--- config.mk ---
export PLATFORM = ihp-sg13g2
export DESIGN_NAME = sample_arbiter
export DESIGN_NICKNAME = d
export VERILOG_FILES = /design/src/rtl/sample_arbiter_pkg.sv /design/src/rtl/sample_bit_counter.sv /design/src/rtl/sample_arbiter.sv
export SDC_FILE = /design/constraint.sdc
export NUM_CORES = 1
export LEC_CHECK = 0
export BUFFER_PORTS_ARGS = -buffer_cell sg13g2_buf_2
export CORE_AREA = 35 35 98 101
export CTS_CLUSTER_SIZE = 7
export DETAILED_ROUTE_END_ITERATION = 12
export DIE_AREA = 0 0 133 136
export GPL_ROUTABILITY_DRIVEN = 0
export PLACE_DENSITY = 0.53
export SYNTH_ARGS = -nofsm -noshare
export SYNTH_HDL_FRONTEND = slang
export SYNTH_SLANG_ARGS = --single-unit
--- constraint.sdc ---
create_clock -name clk -period 0.8 [get_ports clk]
set_input_delay 0.08 -clock clk [delete_from_list [all_inputs] [get_ports clk]]
set_output_delay 0.08 -clock clk [all_outputs]
set_load 0.1 [all_outputs]
--- src/rtl/sample_arbiter_pkg.sv ---
// Shared types and encodings for the sample arbiter.
//   state_e     : arbiter FSM states
//   src_t       : grant encoding (SRC_NONE / SRC_ADC / SRC_MSP)
//   pick_src()  : priority grant from the preference bit and ready flags
//   cnt_width() : bit-counter width able to hold 0..n
package sample_arbiter_pkg;

    localparam int unsigned SRC_W = 2;

    typedef logic [SRC_W-1:0] src_t;

    localparam src_t SRC_NONE = 2'd0;
    localparam src_t SRC_ADC  = 2'd1;
    localparam src_t SRC_MSP  = 2'd2;

    typedef enum logic [1:0] {
        ST_IDLE  = 2'd0,
        ST_ARB   = 2'd1,
        ST_SHIFT = 2'd2,
        ST_HOLD  = 2'd3
    } state_e;

    // Preferred source if ready, else the other one if ready, else none.
    function automatic src_t pick_src(input logic pri_msp, input logic adc_rdy,
                                      input logic msp_rdy);
        src_t sel;
        sel = SRC_NONE;
        if (pri_msp) begin
            if (msp_rdy)      sel = SRC_MSP;
            else if (adc_rdy) sel = SRC_ADC;
        end else begin
            if (adc_rdy)      sel = SRC_ADC;
            else if (msp_rdy) sel = SRC_MSP;
        end
        return sel;
    endfunction

    function automatic int unsigned cnt_width(input int unsigned n);
        return $clog2(n + 1);
    endfunction

endpackage

--- src/rtl/sample_bit_counter.sv ---
// Per-window sample bit counter with terminal-count detect.
//   clk, rst_n : clock, async active-low reset
//   clr_i      : synchronous clear (window closed)
//   inc_i      : count one forwarded strobe
//   term_o     : count currently equals NUM_BITS-1 (next strobe is the last)
module sample_bit_counter
    import sample_arbiter_pkg::*;
#(
    parameter int unsigned NUM_BITS = 16
) (
    input  logic clk,
    input  logic rst_n,
    input  logic clr_i,
    input  logic inc_i,
    output logic term_o
);

    localparam int unsigned CW = cnt_width(NUM_BITS);

    logic [CW-1:0] count_q;
    logic [CW-1:0] count_d;

    // Clear has priority over increment.
    always_comb begin
        count_d = count_q;
        if (clr_i) begin
            count_d = '0;
        end else if (inc_i) begin
            count_d = count_q + CW'(1);
        end
    end

    always_ff @(posedge clk or negedge rst_n) begin
        if (!rst_n) begin
            count_q <= '0;
        end else begin
            count_q <= count_d;
        end
    end

    assign term_o = (count_q == CW'(NUM_BITS - 1));

endmodule

--- src/rtl/sample_arbiter.sv ---
// Arbitrates a serial sample read window between an ADC and an MSP430.
// The grant is taken when the window opens and held until it closes;
// bit strobes are forwarded to the granted source and its data is
// returned combinationally.
//   read_sample_ctl/clk/datain : read responder window, strobe, return bit
//   pri_msp                    : 1 prefers MSP, 0 prefers ADC
//   adc_/msp_ ready,data       : source status and serial bit
//   adc_/msp_ ctl,clk          : source select and forwarded strobe
//   src_sel, busy              : current grant, window in progress
//   err_short, err_over        : sticky short-window / excess-strobe flags
module sample_arbiter
    import sample_arbiter_pkg::*;
#(
    parameter int unsigned NUM_BITS = 16,
    parameter logic        FILL_BIT = 1'b0
) (
    input  logic             clk,
    input  logic             reset_n,
    input  logic             read_sample_ctl,
    input  logic             read_sample_clk,
    output logic             read_sample_datain,
    input  logic             pri_msp,
    input  logic             adc_ready,
    input  logic             msp_ready,
    input  logic             adc_data,
    input  logic             msp_data,
    output logic             adc_ctl,
    output logic             msp_ctl,
    output logic             adc_clk,
    output logic             msp_clk,
    output logic [SRC_W-1:0] src_sel,
    output logic             busy,
    output logic             err_short,
    output logic             err_over
);

    state_e state_q, state_d;
    src_t   src_sel_q, src_sel_d;
    logic   err_short_q, err_short_d;
    logic   err_over_q, err_over_d;
    logic   cnt_clr, cnt_inc, cnt_term;
    logic   sel_bit;

    sample_bit_counter #(
        .NUM_BITS (NUM_BITS)
    ) u_cnt (
        .clk    (clk),
        .rst_n  (reset_n),
        .clr_i  (cnt_clr),
        .inc_i  (cnt_inc),
        .term_o (cnt_term)
    );

    // State register
    always_ff @(posedge clk or negedge reset_n) begin
        if (!reset_n) begin
            state_q     <= ST_IDLE;
            src_sel_q   <= SRC_NONE;
            err_short_q <= 1'b0;
            err_over_q  <= 1'b0;
        end else begin
            state_q     <= state_d;
            src_sel_q   <= src_sel_d;
            err_short_q <= err_short_d;
            err_over_q  <= err_over_d;
        end
    end

    // Next-state, grant and error flag logic
    always_comb begin
        state_d     = state_q;
        src_sel_d   = src_sel_q;
        err_short_d = err_short_q;
        err_over_d  = err_over_q;
        cnt_clr     = 1'b0;
        cnt_inc     = 1'b0;
        case (state_q)
            ST_IDLE: begin
                if (read_sample_clk) begin
                    err_over_d = 1'b1;
                end
                if (read_sample_ctl) begin
                    // Flags restart with the new window; a strobe on this
                    // very edge is still an ignored strobe.
                    state_d     = ST_ARB;
                    src_sel_d   = pick_src(pri_msp, adc_ready, msp_ready);
                    err_short_d = 1'b0;
                    err_over_d  = read_sample_clk;
                end
            end
            ST_ARB: begin
                if (read_sample_clk) begin
                    err_over_d = 1'b1;
                end
                if (!read_sample_ctl) begin
                    state_d     = ST_IDLE;
                    src_sel_d   = SRC_NONE;
                    err_short_d = 1'b1;
                    cnt_clr     = 1'b1;
                end else begin
                    state_d = ST_SHIFT;
                end
            end
            ST_SHIFT: begin
                cnt_inc = read_sample_clk;
                // A coincident strobe is counted first, so a final strobe
                // with the window falling still completes the window.
                if (read_sample_clk && cnt_term) begin
                    state_d = ST_HOLD;
                end else if (!read_sample_ctl) begin
                    state_d     = ST_IDLE;
                    src_sel_d   = SRC_NONE;
                    err_short_d = 1'b1;
                    cnt_clr     = 1'b1;
                end
            end
            ST_HOLD: begin
                if (read_sample_clk) begin
                    err_over_d = 1'b1;
                end
                if (!read_sample_ctl) begin
                    state_d   = ST_IDLE;
                    src_sel_d = SRC_NONE;
                    cnt_clr   = 1'b1;
                end
            end
            default: begin
                state_d   = ST_IDLE;
                src_sel_d = SRC_NONE;
                cnt_clr   = 1'b1;
            end
        endcase
    end

    // Output decode
    always_comb begin
        busy    = (state_q != ST_IDLE);
        adc_ctl = busy && (src_sel_q == SRC_ADC);
        msp_ctl = busy && (src_sel_q == SRC_MSP);
        adc_clk = (state_q == ST_SHIFT) && (src_sel_q == SRC_ADC) && read_sample_clk;
        msp_clk = (state_q == ST_SHIFT) && (src_sel_q == SRC_MSP) && read_sample_clk;
        case (src_sel_q)
            SRC_ADC: sel_bit = adc_data;
            SRC_MSP: sel_bit = msp_data;
            default: sel_bit = FILL_BIT;
        endcase
        if (state_q == ST_HOLD) begin
            sel_bit = FILL_BIT;
        end
        // Forced low during reset even when FILL_BIT is 1.
        read_sample_datain = reset_n && sel_bit;
    end

    assign src_sel   = src_sel_q;
    assign err_short = err_short_q;
    assign err_over  = err_over_q;

endmodule

Word-level counts from Yosys, hierarchy flattened. Index checks and enable logic that the tools add are counted.

Flip-flop bits (word level): 11. Input port bits: 9. Output and inout bits: 10. Logic and storage cells: 59.

Add/subtract/negate cells: 1. Equal/unequal tests: 8. Muxes and demuxes: 29. Reduce and logical (&&, ||, !) cells: 16.

Operators by type and width (number): 2-bit two-way mux (11); 1-bit two-way mux (10); 5-bit two-way mux (2); 1-bit logical AND (8); 2-bit case mux with 4 select lines (1); 2-bit equality test (second input constant) (3); 1-bit case mux with 2 select lines (3); 2-bit case mux with 3 select lines (1); 2-bit nonzero test (3); 5-bit by 1-bit adder with 5-bit output (second input constant) (1); 5-bit by 4-bit equality test with 1-bit output (second input constant) (1); 2-bit by 1-bit equality test with 1-bit output (second input constant) (2); 2-bit != test (second input constant) (2); 1-bit case mux with 3 select lines (1); 3-bit AND reduction (1); 3-bit nonzero test (1); 2-bit logical NOT (1); 2-bit AND reduction (1); 2-bit OR reduction (1).

Logic depth before layout (Yosys ltp). Gate-level depths: netlist (run 1).

Depth after elaboration: 5. Depth in mapped cells: 5. Gate-level depth less buffers: 4.

Cells and area by module. Synthesis (run 1) repeated with hierarchy kept, for this count alone.

Cell total of the unflattened synthesis: 76. Area, all modules: 1104.9 µm².

By module, submodules not included: sample_arbiter (instances 1, cells an instance 54, area an instance 691.2 µm², sequential area each 293.9 µm²); sample_bit_counter (instances 1, cells an instance 22, area an instance 413.7 µm², sequential area each 244.9 µm²).

Least setup slack after synthesis (run 1). OpenSTA, ideal clock, no wires.

Kind: reg-to-output. From: reg src_sel_q[1], in the netlist src_sel[1]. To: out read_sample_datain. Arrival: 1.650 ns. Required time: 0.720 ns. Path slack: -0.930 ns. Cell stages (with the launch flop): 3. Path buffers: 0. Path through: dfrbpq_1 -> nand3b_1 -> a221oi_1.

Word-level cells in the longest chain between the ends: 4. Elaborated cells between the ends (all ways): 5. Those cells by class: eq/ne: 2; mux: 2; reduce/logical: 1.

RTL lines: from (decl) (RTL line sample_arbiter.sv:38) `src_t src_sel_q, src_sel_d;`; from (signal assigned) (RTL line sample_arbiter.sv:63) `src_sel_q <= src_sel_d;`; 2-bit equality test or 2-bit by 1-bit equality test with 1-bit output (tied branches) (RTL line sample_arbiter.sv:142) `case (src_sel_q)`; 1-bit case mux with 2 select lines (*) (RTL line sample_arbiter.sv:142); 1-bit two-way mux (*) (RTL line sample_arbiter.sv:147) `if (state_q == ST_HOLD) begin`; 1-bit logical AND (*) (RTL line sample_arbiter.sv:151) `read_sample_datain = reset_n && sel_bit;`; to (decl) (RTL line sample_arbiter.sv:21) `output logic read_sample_datain,`.

Mark *: on every way between the ends. The rest lies on a longest branch, timed or not.

Final worst setup path (run 1).
From: reg state_q[0]. To: reg err_short_q, in the netlist err_short.

Word-level cells in the longest chain between the ends: 3. Elaborated cells between the ends (all ways): 8. Those cells by class: eq/ne: 4; mux: 1; reduce/logical: 3.

RTL lines: from (decl) (RTL line sample_arbiter.sv:37) `state_e state_q, state_d;`; from (signal assigned) (RTL line sample_arbiter.sv:62) `state_q <= state_d;`; 2-bit equality test (tied with other cells) (RTL line sample_arbiter.sv:77) `case (state_q)`; 2-bit != test (no line) or 3-bit nonzero test (tied branches); 3-bit AND reduction (no line); to (signal assigned) (RTL line sample_arbiter.sv:64) `err_short_q <= err_short_d;`; to (decl) (RTL line sample_arbiter.sv:39) `logic err_short_q, err_short_d;`.

Several ways; a longest one is shown, not always the timed one. A chain may end at the register's enable or synchronous reset.

==> results of run 1 <==
final cells by class:
type                            count  area (sq um)  share of cell area
Multi-Input combinational cell     66         714.9              0.3278
Clock buffer                        3         27.22             0.01248
Inverter                            5         39.92             0.01830
Sequential cell                    11         549.8              0.2521
Clock inverter                      1         5.443            0.002496
Timing Repair Buffer               54         843.7              0.3869
synth_stat cells:
master / count
dfrbpq_1: 11
nand3_1: 8
nor2_1: 8
nand2_1: 7
nand2b_1: 7
o21ai_1: 7
a21oi_1: 6
nand4_1: 6
inv_1: 5
nand3b_1: 4
a221oi_1: 2
xor2_1: 2
and2_1: 1
and3_1: 1
buf_1: 1
buf_2: 1
buf_4: 1
nor2_2: 1
nor2b_1: 1
nor3_1: 1
nor3_2: 1
nor4_2: 1
or2_1: 1
or4_1: 1
registers in the layout (all words and copies together) (netlist names):
signal         flops
state_q            2
src_sel            2
u_cnt.count_q      5
err_over           1
err_short          1
power by group through the flow:
| stage | clock (uW) | sequential [uW] | combinational, uW |
|---|---|---|---|
| 2_1_floorplan | 0 | 1080 | 255 |
| 3_3_place_gp | 0 | 962 | 635 |
| 3_5_place_dp | 0 | 964 | 639 |
| 4_1_cts | 196 | 939 | 735 |
| 5_1_grt | 223 | 947 | 868 |
| 6_report | 190 | 941 | 822 |
how the worst min path moves through the flow:
stage	start	cells past startpoint	slack, ns	to
5_1_grt	msp_ready	3	0.16	src_sel[1]
4_1_cts	read_sample_ctl	3	0.15	u_cnt.count_q[2]
3_5_place_dp	read_sample_ctl	3	0.33	u_cnt.count_q[2]
3_3_place_gp	read_sample_ctl	3	0.33	u_cnt.count_q[2]
2_1_floorplan	reset_n	0	0.18	err_over
6_report	read_sample_ctl	3	0.17	u_cnt.count_q[2]
through the flow:
step,TNS (ns),power (uW),cells,setup WS (ns)
after global routing,-1.938,2038,140,-0.1903
after CTS,-0.7672,1870,138,-0.1253
after floorplan,-1.217,1333,85,-0.7407
after detailed placement,-0.1043,1603,123,-0.02590
final,-0.8208,1953,140,-0.1085
after global placement,-0.02477,1597,123,-0.02111
kinds of logic (layout without fill, tap and decap cells):
logic type / Yosys count / after routing
AOI/OAI and AO/OA: 15 / 15
xor gates and xnor gates: 2 / 2
buffers and inverters: 8 / 63
DFF: 11 / 11
and+or+nand+nor: 49 / 49
worst reg2reg max path: cells and delay by family (launching register included):
kind                   cells  stage delay [ns]
buffers and inverters      4             0.31
DFF                        1             0.23
and+or+nand+nor            2             0.24
what timing repair did:
| action | CTS | global route |
|---|---|---|
| setup buffers | 12 | 2 |
| endpoints found under the setup margin | 15 | 18 |
| resized for setup | 15 | 17 |
| pin swaps | 8 | 8 |
per-layer routing:
| metal | wire (um) | part of all wire |
|---|---|---|
| Metal5 | 0 | 0 |
| Metal4 | 110 | 0.032 |
| Metal3 | 1773 | 0.51 |
| Metal2 | 1592 | 0.46 |
==> impl_metrics.csv, run 1 <==
group,metric,value,unit
routing,drt_iter0_markers,47,
synthesis,yosysWarnings,1,
worst_setup_path,crit_chain,"buf_2, buf_8, buf_8, buf_16, or4_1, nand4_1",
global_route,grtUsageTotal,0.02513,
synthesis,synth-compound-area-share,0.1179,
worst_setup_path,crit_required,0.84,ns
synthesis,synthCells,85,
synthesis,synth_comb_area_leader,"simple AND/OR/NAND/NOR gates",
floorplan,die_area,18090,sq um
worst_setup_path,endpoint_kind,"flop",
worst_setup_path,worstSetupPathType,"flop to flop",
clock_tree,cts_hold_buf,0,
global_route,metal3_usage,0.04749,
worst_setup_path,endpoint,"err_short",
power_and_ir_drop,comb_power_share,0.421,
worst_setup_path,crit_cells,6,
worst_setup_path,cpPeakStageDelay,0.23,ns
clock_tree,clkSlewWorstSetupHoldPaths,0.07,ns
synthesis,yosys.area.top_type,"dfrbpq_1",
worst_setup_path,reg2reg_slack,-0.11,ns
sta,final_max_slew_viol_count,0,
finish,num_antenna_cells,0,
worst_setup_path,cp_slowest_cell,"dfrbpq_2",
finish,post-route-cell-area,2181,sq um
clock_tree,tritoncts,"done",
sta,worst_pin_slew,0.2182,ns
routing,drc,0,
routing,wl_per_cell,24.84,um
global_route,grtUsagemetal4,0,
synthesis,synth_area,1246,sq um
floorplan,taps,0,
finish,n_fill_cell,204,
routing,drt.antenna.violating_nets,0,
worst_setup_path,path_common_cell,"buf_8",
global_route,antenna_found_initial,0,
power_and_ir_drop,seqPwrFrac,0.482,
power_and_ir_drop,p_sw,617.3,uW
global_route,metal2_usage,0.05350,
synthesis,ys_top_cells_by_area,"dfrbpq_1 (43%), nand3_1 (5.8%), nand4_1 (5.2%)",
worst_hold_path,hold_class,"input port to flop",
synthesis,ys_types,24,
finish,syn_to_final_growth,74.96,%
power_and_ir_drop,clockPowerShare,0.097,
worst_setup_path,r2r_cells,6,
sta,finalSetupViolCount,14,
sta,fin_crit_sh,1.136,
sta,rsz0062_at_grt,"yes",
clock_tree,cts.sinks,11,
sta,finalWorstSetupSlack,-0.1085,ns
power_and_ir_drop,internal-power,1336,uW
sta,worst_hold_slack,0.1658,ns
routing,drtPass1Iterations,4,
sta,max-slew-margin-rel,0.9130,
routing,vias_per_cell,5.707,
clock_tree,h-tree-depth,1,
worst_setup_path,r2r-end,"err_short",
routing,wl,3.477,mm
sta,fmax,1101,MHz
worst_setup_path,critPathArrivalTime,0.95,ns
global_route,busiest_layer,"Metal2",
sta,hold_violations,0,
placement,dpl-instance-area,1836,sq um
status,violations,"setup timing",
finish,layout.cells.most_common_list,"buf_2 (20), buf_1 (20), nor2_2 (9), buf_8 (9), nand3_1 (8)",
sta,drv_fanout,0,
worst_setup_path,cp-startpoint,"state_q[0]",
floorplan,num_io_pins,19,
clock_tree,cts_root_buffer,"buf_2",
synthesis,avgSynthCellArea,14.66,sq um
routing,vias,799,
power_and_ir_drop,switching_share,0.3160,
clock_tree,cts_buffers,3,
worst_setup_path,crit_buf_inv,4,
worst_setup_path,r2r-start,"state_q[0]",
finish,nNetsFinal,150,
power_and_ir_drop,vdd_drop_max,9220,uV
synthesis,synth_seq_cells,11,
global_route,grt_pass1_vias,818,
floorplan,initial_core_util,0.3278,
job,cap_viol_max_count,0,
synthesis,syn_nets,94,
synthesis,muxShareOfSynthArea,0,
placement,place.port_buffers,18,
status,outcome,"complete, but fails checks",
sta,skew,0.008110,ns
floorplan,core-area,3803,sq um
floorplan,num_rows,16,
sta,post-route-min-period,0.9085,ns
placement,hpwlAfterDp,2.527,mm
global_route,gr-total-overflow,0,
synthesis,yosys.area_share.simple,0.3799,
power_and_ir_drop,power.leakage,0.1234,uW
clock_tree,clockBufferDepth,2,
power_and_ir_drop,powerDensity,895.7,nW/um^2
synthesis,synth_xor_area_frac,0.02329,
worst_setup_path,crit_path_start_kind,"flop",
floorplan,die_height,136,um
synthesis,yosysTopAreaCellShare,0.4323,
clock_tree,clock_latency,0.17,ns
global_route,grt_start_max_net_pins,9,
finish,drive_gt1_frac,0.4429,
worst_setup_path,critPathTopFamily,"buffers and inverters",
worst_setup_path,path_max_fanout,5,
finish,final_util,0.5735,
floorplan,die_x,133,um
synthesis,yosysSeqAreaShare,0.4323,
global_route,grt_first_pass_wirelength,5.061,mm
Power figures use the tool's default switching activity.
==> run 2: changes to the inputs <==
--- a/config.mk
+++ b/config.mk
@@ -12,6 +12,7 @@
 export DIE_AREA = 0 0 133 136
 export GPL_ROUTABILITY_DRIVEN = 0
 export PLACE_DENSITY = 0.53
+export SETUP_SLACK_MARGIN = 0.05
 export SYNTH_ARGS = -nofsm -noshare
 export SYNTH_HDL_FRONTEND = slang
 export SYNTH_SLANG_ARGS = --single-unit
==> run 2 against run 1 <==
Net effect:
- final area is 6.0% lower
- clock skew is 0.0078 ns lower
- sequential power hardly changed
- critical path depth is 1 lower
- largest cell class unchanged
- largest power group unchanged
- the run still ends with setup timing unresolved
==> impl_metrics.csv, run 2 (same netlist as run 1, synthesis figures left out) <==
group,metric,value,unit
sta,finalSetupViolCount,16,
finish,num_antenna_cells,0,
clock_tree,cts_hold_buf,0,
sta,fin_crit_sh,1.149,
job,cap_viol_max_count,0,
worst_setup_path,crit_path_start_kind,"flop",
global_route,grtUsageTotal,0.02585,
power_and_ir_drop,vdd_drop_max,5351,uV
routing,wl_per_cell,24.88,um
clock_tree,tritoncts,"done",
worst_hold_path,hold_class,"input port to flop",
global_route,metal2_usage,0.06136,
sta,finalWorstSetupSlack,-0.1192,ns
worst_setup_path,critPathArrivalTime,0.97,ns
global_route,gr-total-overflow,0,
placement,hpwlAfterDp,2.673,mm
sta,drv_fanout,0,
floorplan,num_rows,16,
global_route,grtUsagemetal4,0.002282,
finish,largest-register,"u_cnt.count_q",
routing,drt.antenna.violating_nets,0,
sta,fmax,1088,MHz
global_route,metal3_usage,0.04221,
sta,worst_pin_slew,0.2185,ns
worst_setup_path,path_max_fanout,3,
floorplan,die_height,136,um
clock_tree,clock_latency,0.16,ns
clock_tree,clockBufferDepth,2,
clock_tree,h-tree-depth,1,
global_route,grt_pass1_vias,766,
global_route,grt_start_max_net_pins,9,
finish,nNetsFinal,145,
routing,vias,754,
sta,hold_violations,0,
floorplan,initial_core_util,0.3278,
sta,worst_hold_slack,0.1025,ns
finish,mostFrequentLayoutCell,"buf_2",
clock_tree,cts_buffers,3,
finish,post-route-cell-area,2050,sq um
sta,final_max_slew_viol_count,0,
global_route,grt_first_pass_wirelength,5.112,mm
global_route,busiest_layer,"Metal2",
finish,n_fill_cell,225,
sta,post-route-min-period,0.9192,ns
floorplan,num_io_pins,19,
floorplan,taps,0,
sta,max-slew-margin-rel,0.9128,
power_and_ir_drop,powerDensity,926.1,nW/um^2
routing,drt_iter0_markers,36,
clock_tree,cts_root_buffer,"buf_2",
routing,vias_per_cell,5.585,
status,outcome,"complete, but fails checks",
status,violations,"setup timing",
routing,wl,3.359,mm
floorplan,die_x,133,um
power_and_ir_drop,power.leakage,0.1271,uW
worst_setup_path,endpoint_kind,"flop",
finish,layout.cells.most_common_list,"buf_2 (23), buf_1 (16), nor2_2 (8), nand3_1 (8), dfrbpq_2 (8)",
floorplan,core-area,3803,sq um
floorplan,die_area,18090,sq um
sta,skew,0.0003029,ns
routing,drtPass1Iterations,4,
routing,drc,0,
finish,largest_reg_flops,5,
finish,drive_gt1_frac,0.4593,
global_route,antenna_found_initial,0,
finish,syn_to_final_growth,64.48,%
worst_setup_path,worstSetupPathType,"flop to flop",
placement,place.port_buffers,18,
placement,dpl-instance-area,1820,sq um
clock_tree,cts.sinks,11,
clock_tree,clkSlewWorstSetupHoldPaths,0.07,ns
worst_setup_path,crit_required,0.85,ns
sta,rsz0062_at_grt,"yes",
-- run 2: worst paths after layout --
| kind | from | endpoint | slack (ns) | depth (start not counted) |
|---|---|---|---|---|
| min reg2reg | err_over | err_over | 0.34 | 2 |
| max | u_cnt.count_q[1] | src_sel[0] | -0.12 | 5 |
| min | read_sample_clk | err_over | 0.10 | 3 |
| max in group asynchronous | reset_n | u_cnt.count_q[1] | 0.44 | 3 |
| min in group asynchronous | reset_n | u_cnt.count_q[3] | 0.21 | 2 |
| max reg2reg | u_cnt.count_q[1] | src_sel[0] | -0.12 | 5 |
-- run 2: stage by stage --
step	worst slack [ns]	std cells	TNS, ns	utilization	power, uW
2_1_floorplan	-0.7407	85	-1.219	-	1339
3_3_place_gp	-0.02777	121	-0.05418	0.4785	1599
3_5_place_dp	-0.07350	121	-0.2909	0.4785	1609
4_1_cts	-0.1226	132	-1.364	0.5076	1836
5_1_grt	-0.1714	135	-1.992	0.5391	1981
6_report	-0.1192	135	-1.199	0.5391	1899
-- run 2: report_power, final --
part / switching (uW) / total (uW) / internal (uW)
registers: 59.5 / 941 / 881
logic: 426 / 762 / 337
clock network: 117 / 196 / 78.8
total: 602 / 1900 / 1300
-- run 2: timing repair --
action / in CTS / in global routing
cloned: 0 / 0
pin swaps: 15 / 9
endpoints found under the setup margin: 16 / 18
resized for setup: 9 / 14
setup buffers: 8 / 3
-- run 2: layout make-up --
class	count	area, sq um	share of cell area
sequential	11	553.4	0.2699
clock inverter	1	5.443	0.002655
inverter	5	39.92	0.01947
multi-input combinational	66	707.6	0.3451
timing repair buffer	49	716.7	0.3496
clock buffer	3	27.22	0.01327
-- run 2: critical path: stages, from the launching register on --
cell,delay [ns]
dfrbpq_2,0.20
nand4_1,0.14
buf_2,0.13
nor4_2,0.17
nand2_1,0.11
nand4_1,0.06
-- run 2: layer usage --
metal / wire [um] / up-vias
Metal1: - / 410
Metal2: 1782 / 325
Metal3: 1496 / 19
Metal4: 80 / 0
Metal5: 0 / -
==> run 3: changes to the inputs <==
--- a/config.mk
+++ b/config.mk
@@ -5,13 +5,14 @@
 export SDC_FILE = /design/constraint.sdc
 export NUM_CORES = 1
 export LEC_CHECK = 0
+export ABC_AREA = 1
 export BUFFER_PORTS_ARGS = -buffer_cell sg13g2_buf_2
-export CORE_AREA = 35 35 98 101
+export CORE_MARGIN = 20
+export CORE_UTILIZATION = 25
 export CTS_CLUSTER_SIZE = 7
 export DETAILED_ROUTE_END_ITERATION = 12
-export DIE_AREA = 0 0 133 136
 export GPL_ROUTABILITY_DRIVEN = 0
-export PLACE_DENSITY = 0.53
+export PLACE_DENSITY = 0.44
 export SETUP_SLACK_MARGIN = 0.05
 export SYNTH_ARGS = -nofsm -noshare
 export SYNTH_HDL_FRONTEND = slang
==> run 3 against run 2 <==
Net effect:
- the flow still finishes with violations (setup timing)
- sequential share of layout area increased by 2.9 points
- clock-buffer cell count unchanged
- hold slack got worse by 0.015 ns
- core utilization decreased by 11 points
- area after synthesis decreased by 9.8%
- wire length decreased by 25%
- worst setup slack got worse by 0.0057 ns
- final area decreased by 11%
- critical path depth increased by 1
- clock power about the same
- register-to-register slack improved by 0.04 ns
- global-route usage increased by 0.72 points
- largest power group unchanged
==> impl_metrics.csv, run 3 <==
group,metric,value,unit
status,outcome,"complete, but fails checks",
status,violations,"setup timing",
sta,finalWorstSetupSlack,-0.1249,ns
sta,final_max_slew_viol_count,0,
clock_tree,clkSlewWorstSetupHoldPaths,0.07,ns
routing,route.metal4.wl,34,um
floorplan,num_rows,17,
clock_tree,cts_buffers,3,
routing,drt_iter0_markers,28,
finish,nNetsFinal,130,
power_and_ir_drop,p_sw,501.2,uW
global_route,antenna_found_initial,0,
power_and_ir_drop,power,1651,uW
sta,worst_hold_slack,0.08748,ns
power_and_ir_drop,vdd_drop_max,8464,uV
finish,final_util,0.4266,
power_and_ir_drop,switching_share,0.3036,
placement,place.port_buffers,18,
clock_tree,h-tree-depth,1,
sta,fmax,1081,MHz
synthesis,synthCells,78,
worst_setup_path,path_max_fanout,3,
power_and_ir_drop,internal-power,1149,uW
sta,skew,0.001118,ns
finish,largest_reg_flops,5,
floorplan,taps,0,
finish,layout.cells.most_common_list,"buf_2 (16), buf_1 (14), nor2_2 (10), nand2_1 (10)",
clock_tree,cts_root_buffer,"buf_2",
worst_setup_path,critPathArrivalTime,0.84,ns
synthesis,synth_seq_cells,11,
power_and_ir_drop,powerDensity,902.6,nW/um^2
floorplan,die_height,107.1,um
power_and_ir_drop,clockPowerShare,0.118,
clock_tree,clockBufferDepth,2,
sta,rsz0062_at_grt,"yes",
clock_tree,tritoncts,"done",
worst_setup_path,crit_required,0.72,ns
routing,drtPass1Iterations,3,
finish,drive_gt1_frac,0.5417,
clock_tree,cts.sinks,11,
finish,syn_to_final_growth,62.58,%
synthesis,yosysSeqAreaShare,0.4790,
floorplan,initial_core_util,0.2624,
floorplan,num_io_pins,19,
worst_setup_path,endpoint_kind,"output port",
power_and_ir_drop,comb_power_share,0.365,
worst_hold_path,hold_class,"input port to flop",
synthesis,ys_top_cells_by_count,"nand2_1 (12), dfrbpq_1 (11), nor2_1 (10)",
finish,mostFrequentLayoutCell,"buf_2",
routing,wl,2.518,mm
synthesis,ys_top_cells_by_area,"dfrbpq_1 (48%), nand2_1 (7.7%), nor2_1 (6.5%)",
routing,drc,0,
power_and_ir_drop,power.leakage,0.1684,uW
sta,max-slew-margin-rel,0.9127,
global_route,grt_start_max_net_pins,8,
sta,finalSetupTns,-0.8352,ns
synthesis,yosysWarnings,1,
routing,drt.antenna.violating_nets,0,
sta,hold_violations,0,
routing,wl_metal3,1.073,mm
job,cap_viol_max_count,0,
floorplan,core-area,4287,sq um
worst_setup_path,crit_path_start_kind,"flop",
global_route,grt_first_pass_wirelength,3.988,mm
floorplan,die_area,11470,sq um
sta,worst_pin_slew,0.2189,ns
synthesis,synth_area,1125,sq um
finish,largest-register,"u_cnt.count_q",
synthesis,ys_types,19,
finish,n_fill_cell,272,
worst_setup_path,worstSetupPathType,"flop to output port",
global_route,grt_pass1_vias,635,
routing,vias,596,
placement,hpwlAfterDp,1.962,mm
floorplan,die_x,107.1,um
routing,vias_per_cell,4.967,
synthesis,yosys.area.top_type,"dfrbpq_1",
power_and_ir_drop,seqPwrFrac,0.517,
synthesis,synth.most_common_cell,"nand2_1",
routing,wl_per_cell,20.98,um
finish,num_antenna_cells,0,
sta,finalSetupViolCount,15,
sta,drv_fanout,0,
sta,post-route-min-period,0.9249,ns
routing,wl_metal2,1.410,mm
synthesis,yosysTopAreaCellShare,0.4790,
global_route,grtUsageTotal,0.03306,
clock_tree,clock_latency,0.16,ns
synthesis,avgSynthCellArea,14.42,sq um
synthesis,ys.flop_type,"dfrbpq_1",
global_route,gr-total-overflow,0,
sta,fin_crit_sh,1.156,
synthesis,syn_nets,87,
==> run 3: cell types whose count changed after synthesis, sizes merged, moves of 3 or more <==
cell,change
a21oi,-3
buf,-3
inv,+5
nand2,+10
nand2b,-5
nand3,-4
nand3b,-3
nand4,-6
nor2,+5
nor2b,+4
nor3,+5
o21ai,-4
==> run 3: final timing paths <==
kind / startpoint / to / slack (ns) / cells past startpoint
setup / recovery: state_q[1] / adc_clk / -0.12 / 6
hold / removal: adc_ready / src_sel[0] / 0.09 / 3
setup reg to reg: state_q[1] / u_cnt.count_q[3] / -0.08 / 7
hold reg to reg: u_cnt.count_q[4] / u_cnt.count_q[4] / 0.31 / 2
max in group asynchronous: reset_n / u_cnt.count_q[4] / 0.41 / 2
min in group asynchronous: reset_n / src_sel[1] / 0.15 / 1
==> run 3: worst max-delay path, cell delays in order, from the launching register on <==
cell and delay (ns):
dfrbpq_2 0.22, inv_2 0.03, nor2_2 0.06, nand2_2 0.08, buf_2 0.10, nor2b_2 0.09, buf_16 0.11
==> run 3: logic make-up after synthesis <==
kind of cell	count (synthesis)	share of synthesized area
compound gates	7	0.06771
buf+inv	10	0.05645
simple gates	50	0.3968
flops	11	0.4790
==> run 3: cell type report <==
| type | instances | area [sq um] | share of cell area |
|---|---|---|---|
| Clock buffer | 3 | 27.22 | 0.01488 |
| Clock inverter | 1 | 5.443 | 0.002976 |
| Inverter | 10 | 85.28 | 0.04663 |
| Multi-Input combinational cell | 57 | 598.8 | 0.3274 |
| Sequential cell | 11 | 546.1 | 0.2986 |
| Timing Repair Buffer | 38 | 566.1 | 0.3095 |
==> run 3: what timing repair did <==
| action | 4_1_cts | 5_1_grt |
|---|---|---|
| resized for setup | 16 | 12 |
| endpoints found under the setup margin | 17 | 18 |
| pin swaps | 9 | 7 |
| setup buffers | 11 | 1 |
| hold buffers | 0 | 0 |
==> run 3: stage by stage <==
| stage | area, sq um | worst slack (ns) | std cells |
|---|---|---|---|
| after CTS | 1764 | -0.1375 | 119 |
| after global placement | 1530 | -0.008286 | 104 |
| final | 1829 | -0.1249 | 120 |
| after detailed placement | 1530 | -0.01595 | 104 |
| after global routing | 1829 | -0.2021 | 120 |
| after floorplan | 1183 | -0.3578 | 78 |
==> run 3: per-layer routing <==
layer	global-route usage	vias up	part of all wire
Metal1	-	339	-
Metal2	0.09147	253	0.56
Metal3	0.04670	4	0.43
Metal4	0	0	0.014
Metal5	0	-	0
==> run 3: power groups by stage <==
stage          registers [uW]  logic, uW  clock network [uW]
2_1_floorplan             985        208                   0
3_3_place_gp              866        472                   0
3_5_place_dp              871        469                   0
4_1_cts                   853        585                 206
5_1_grt                   856        640                 227
6_report                  853        603                 194
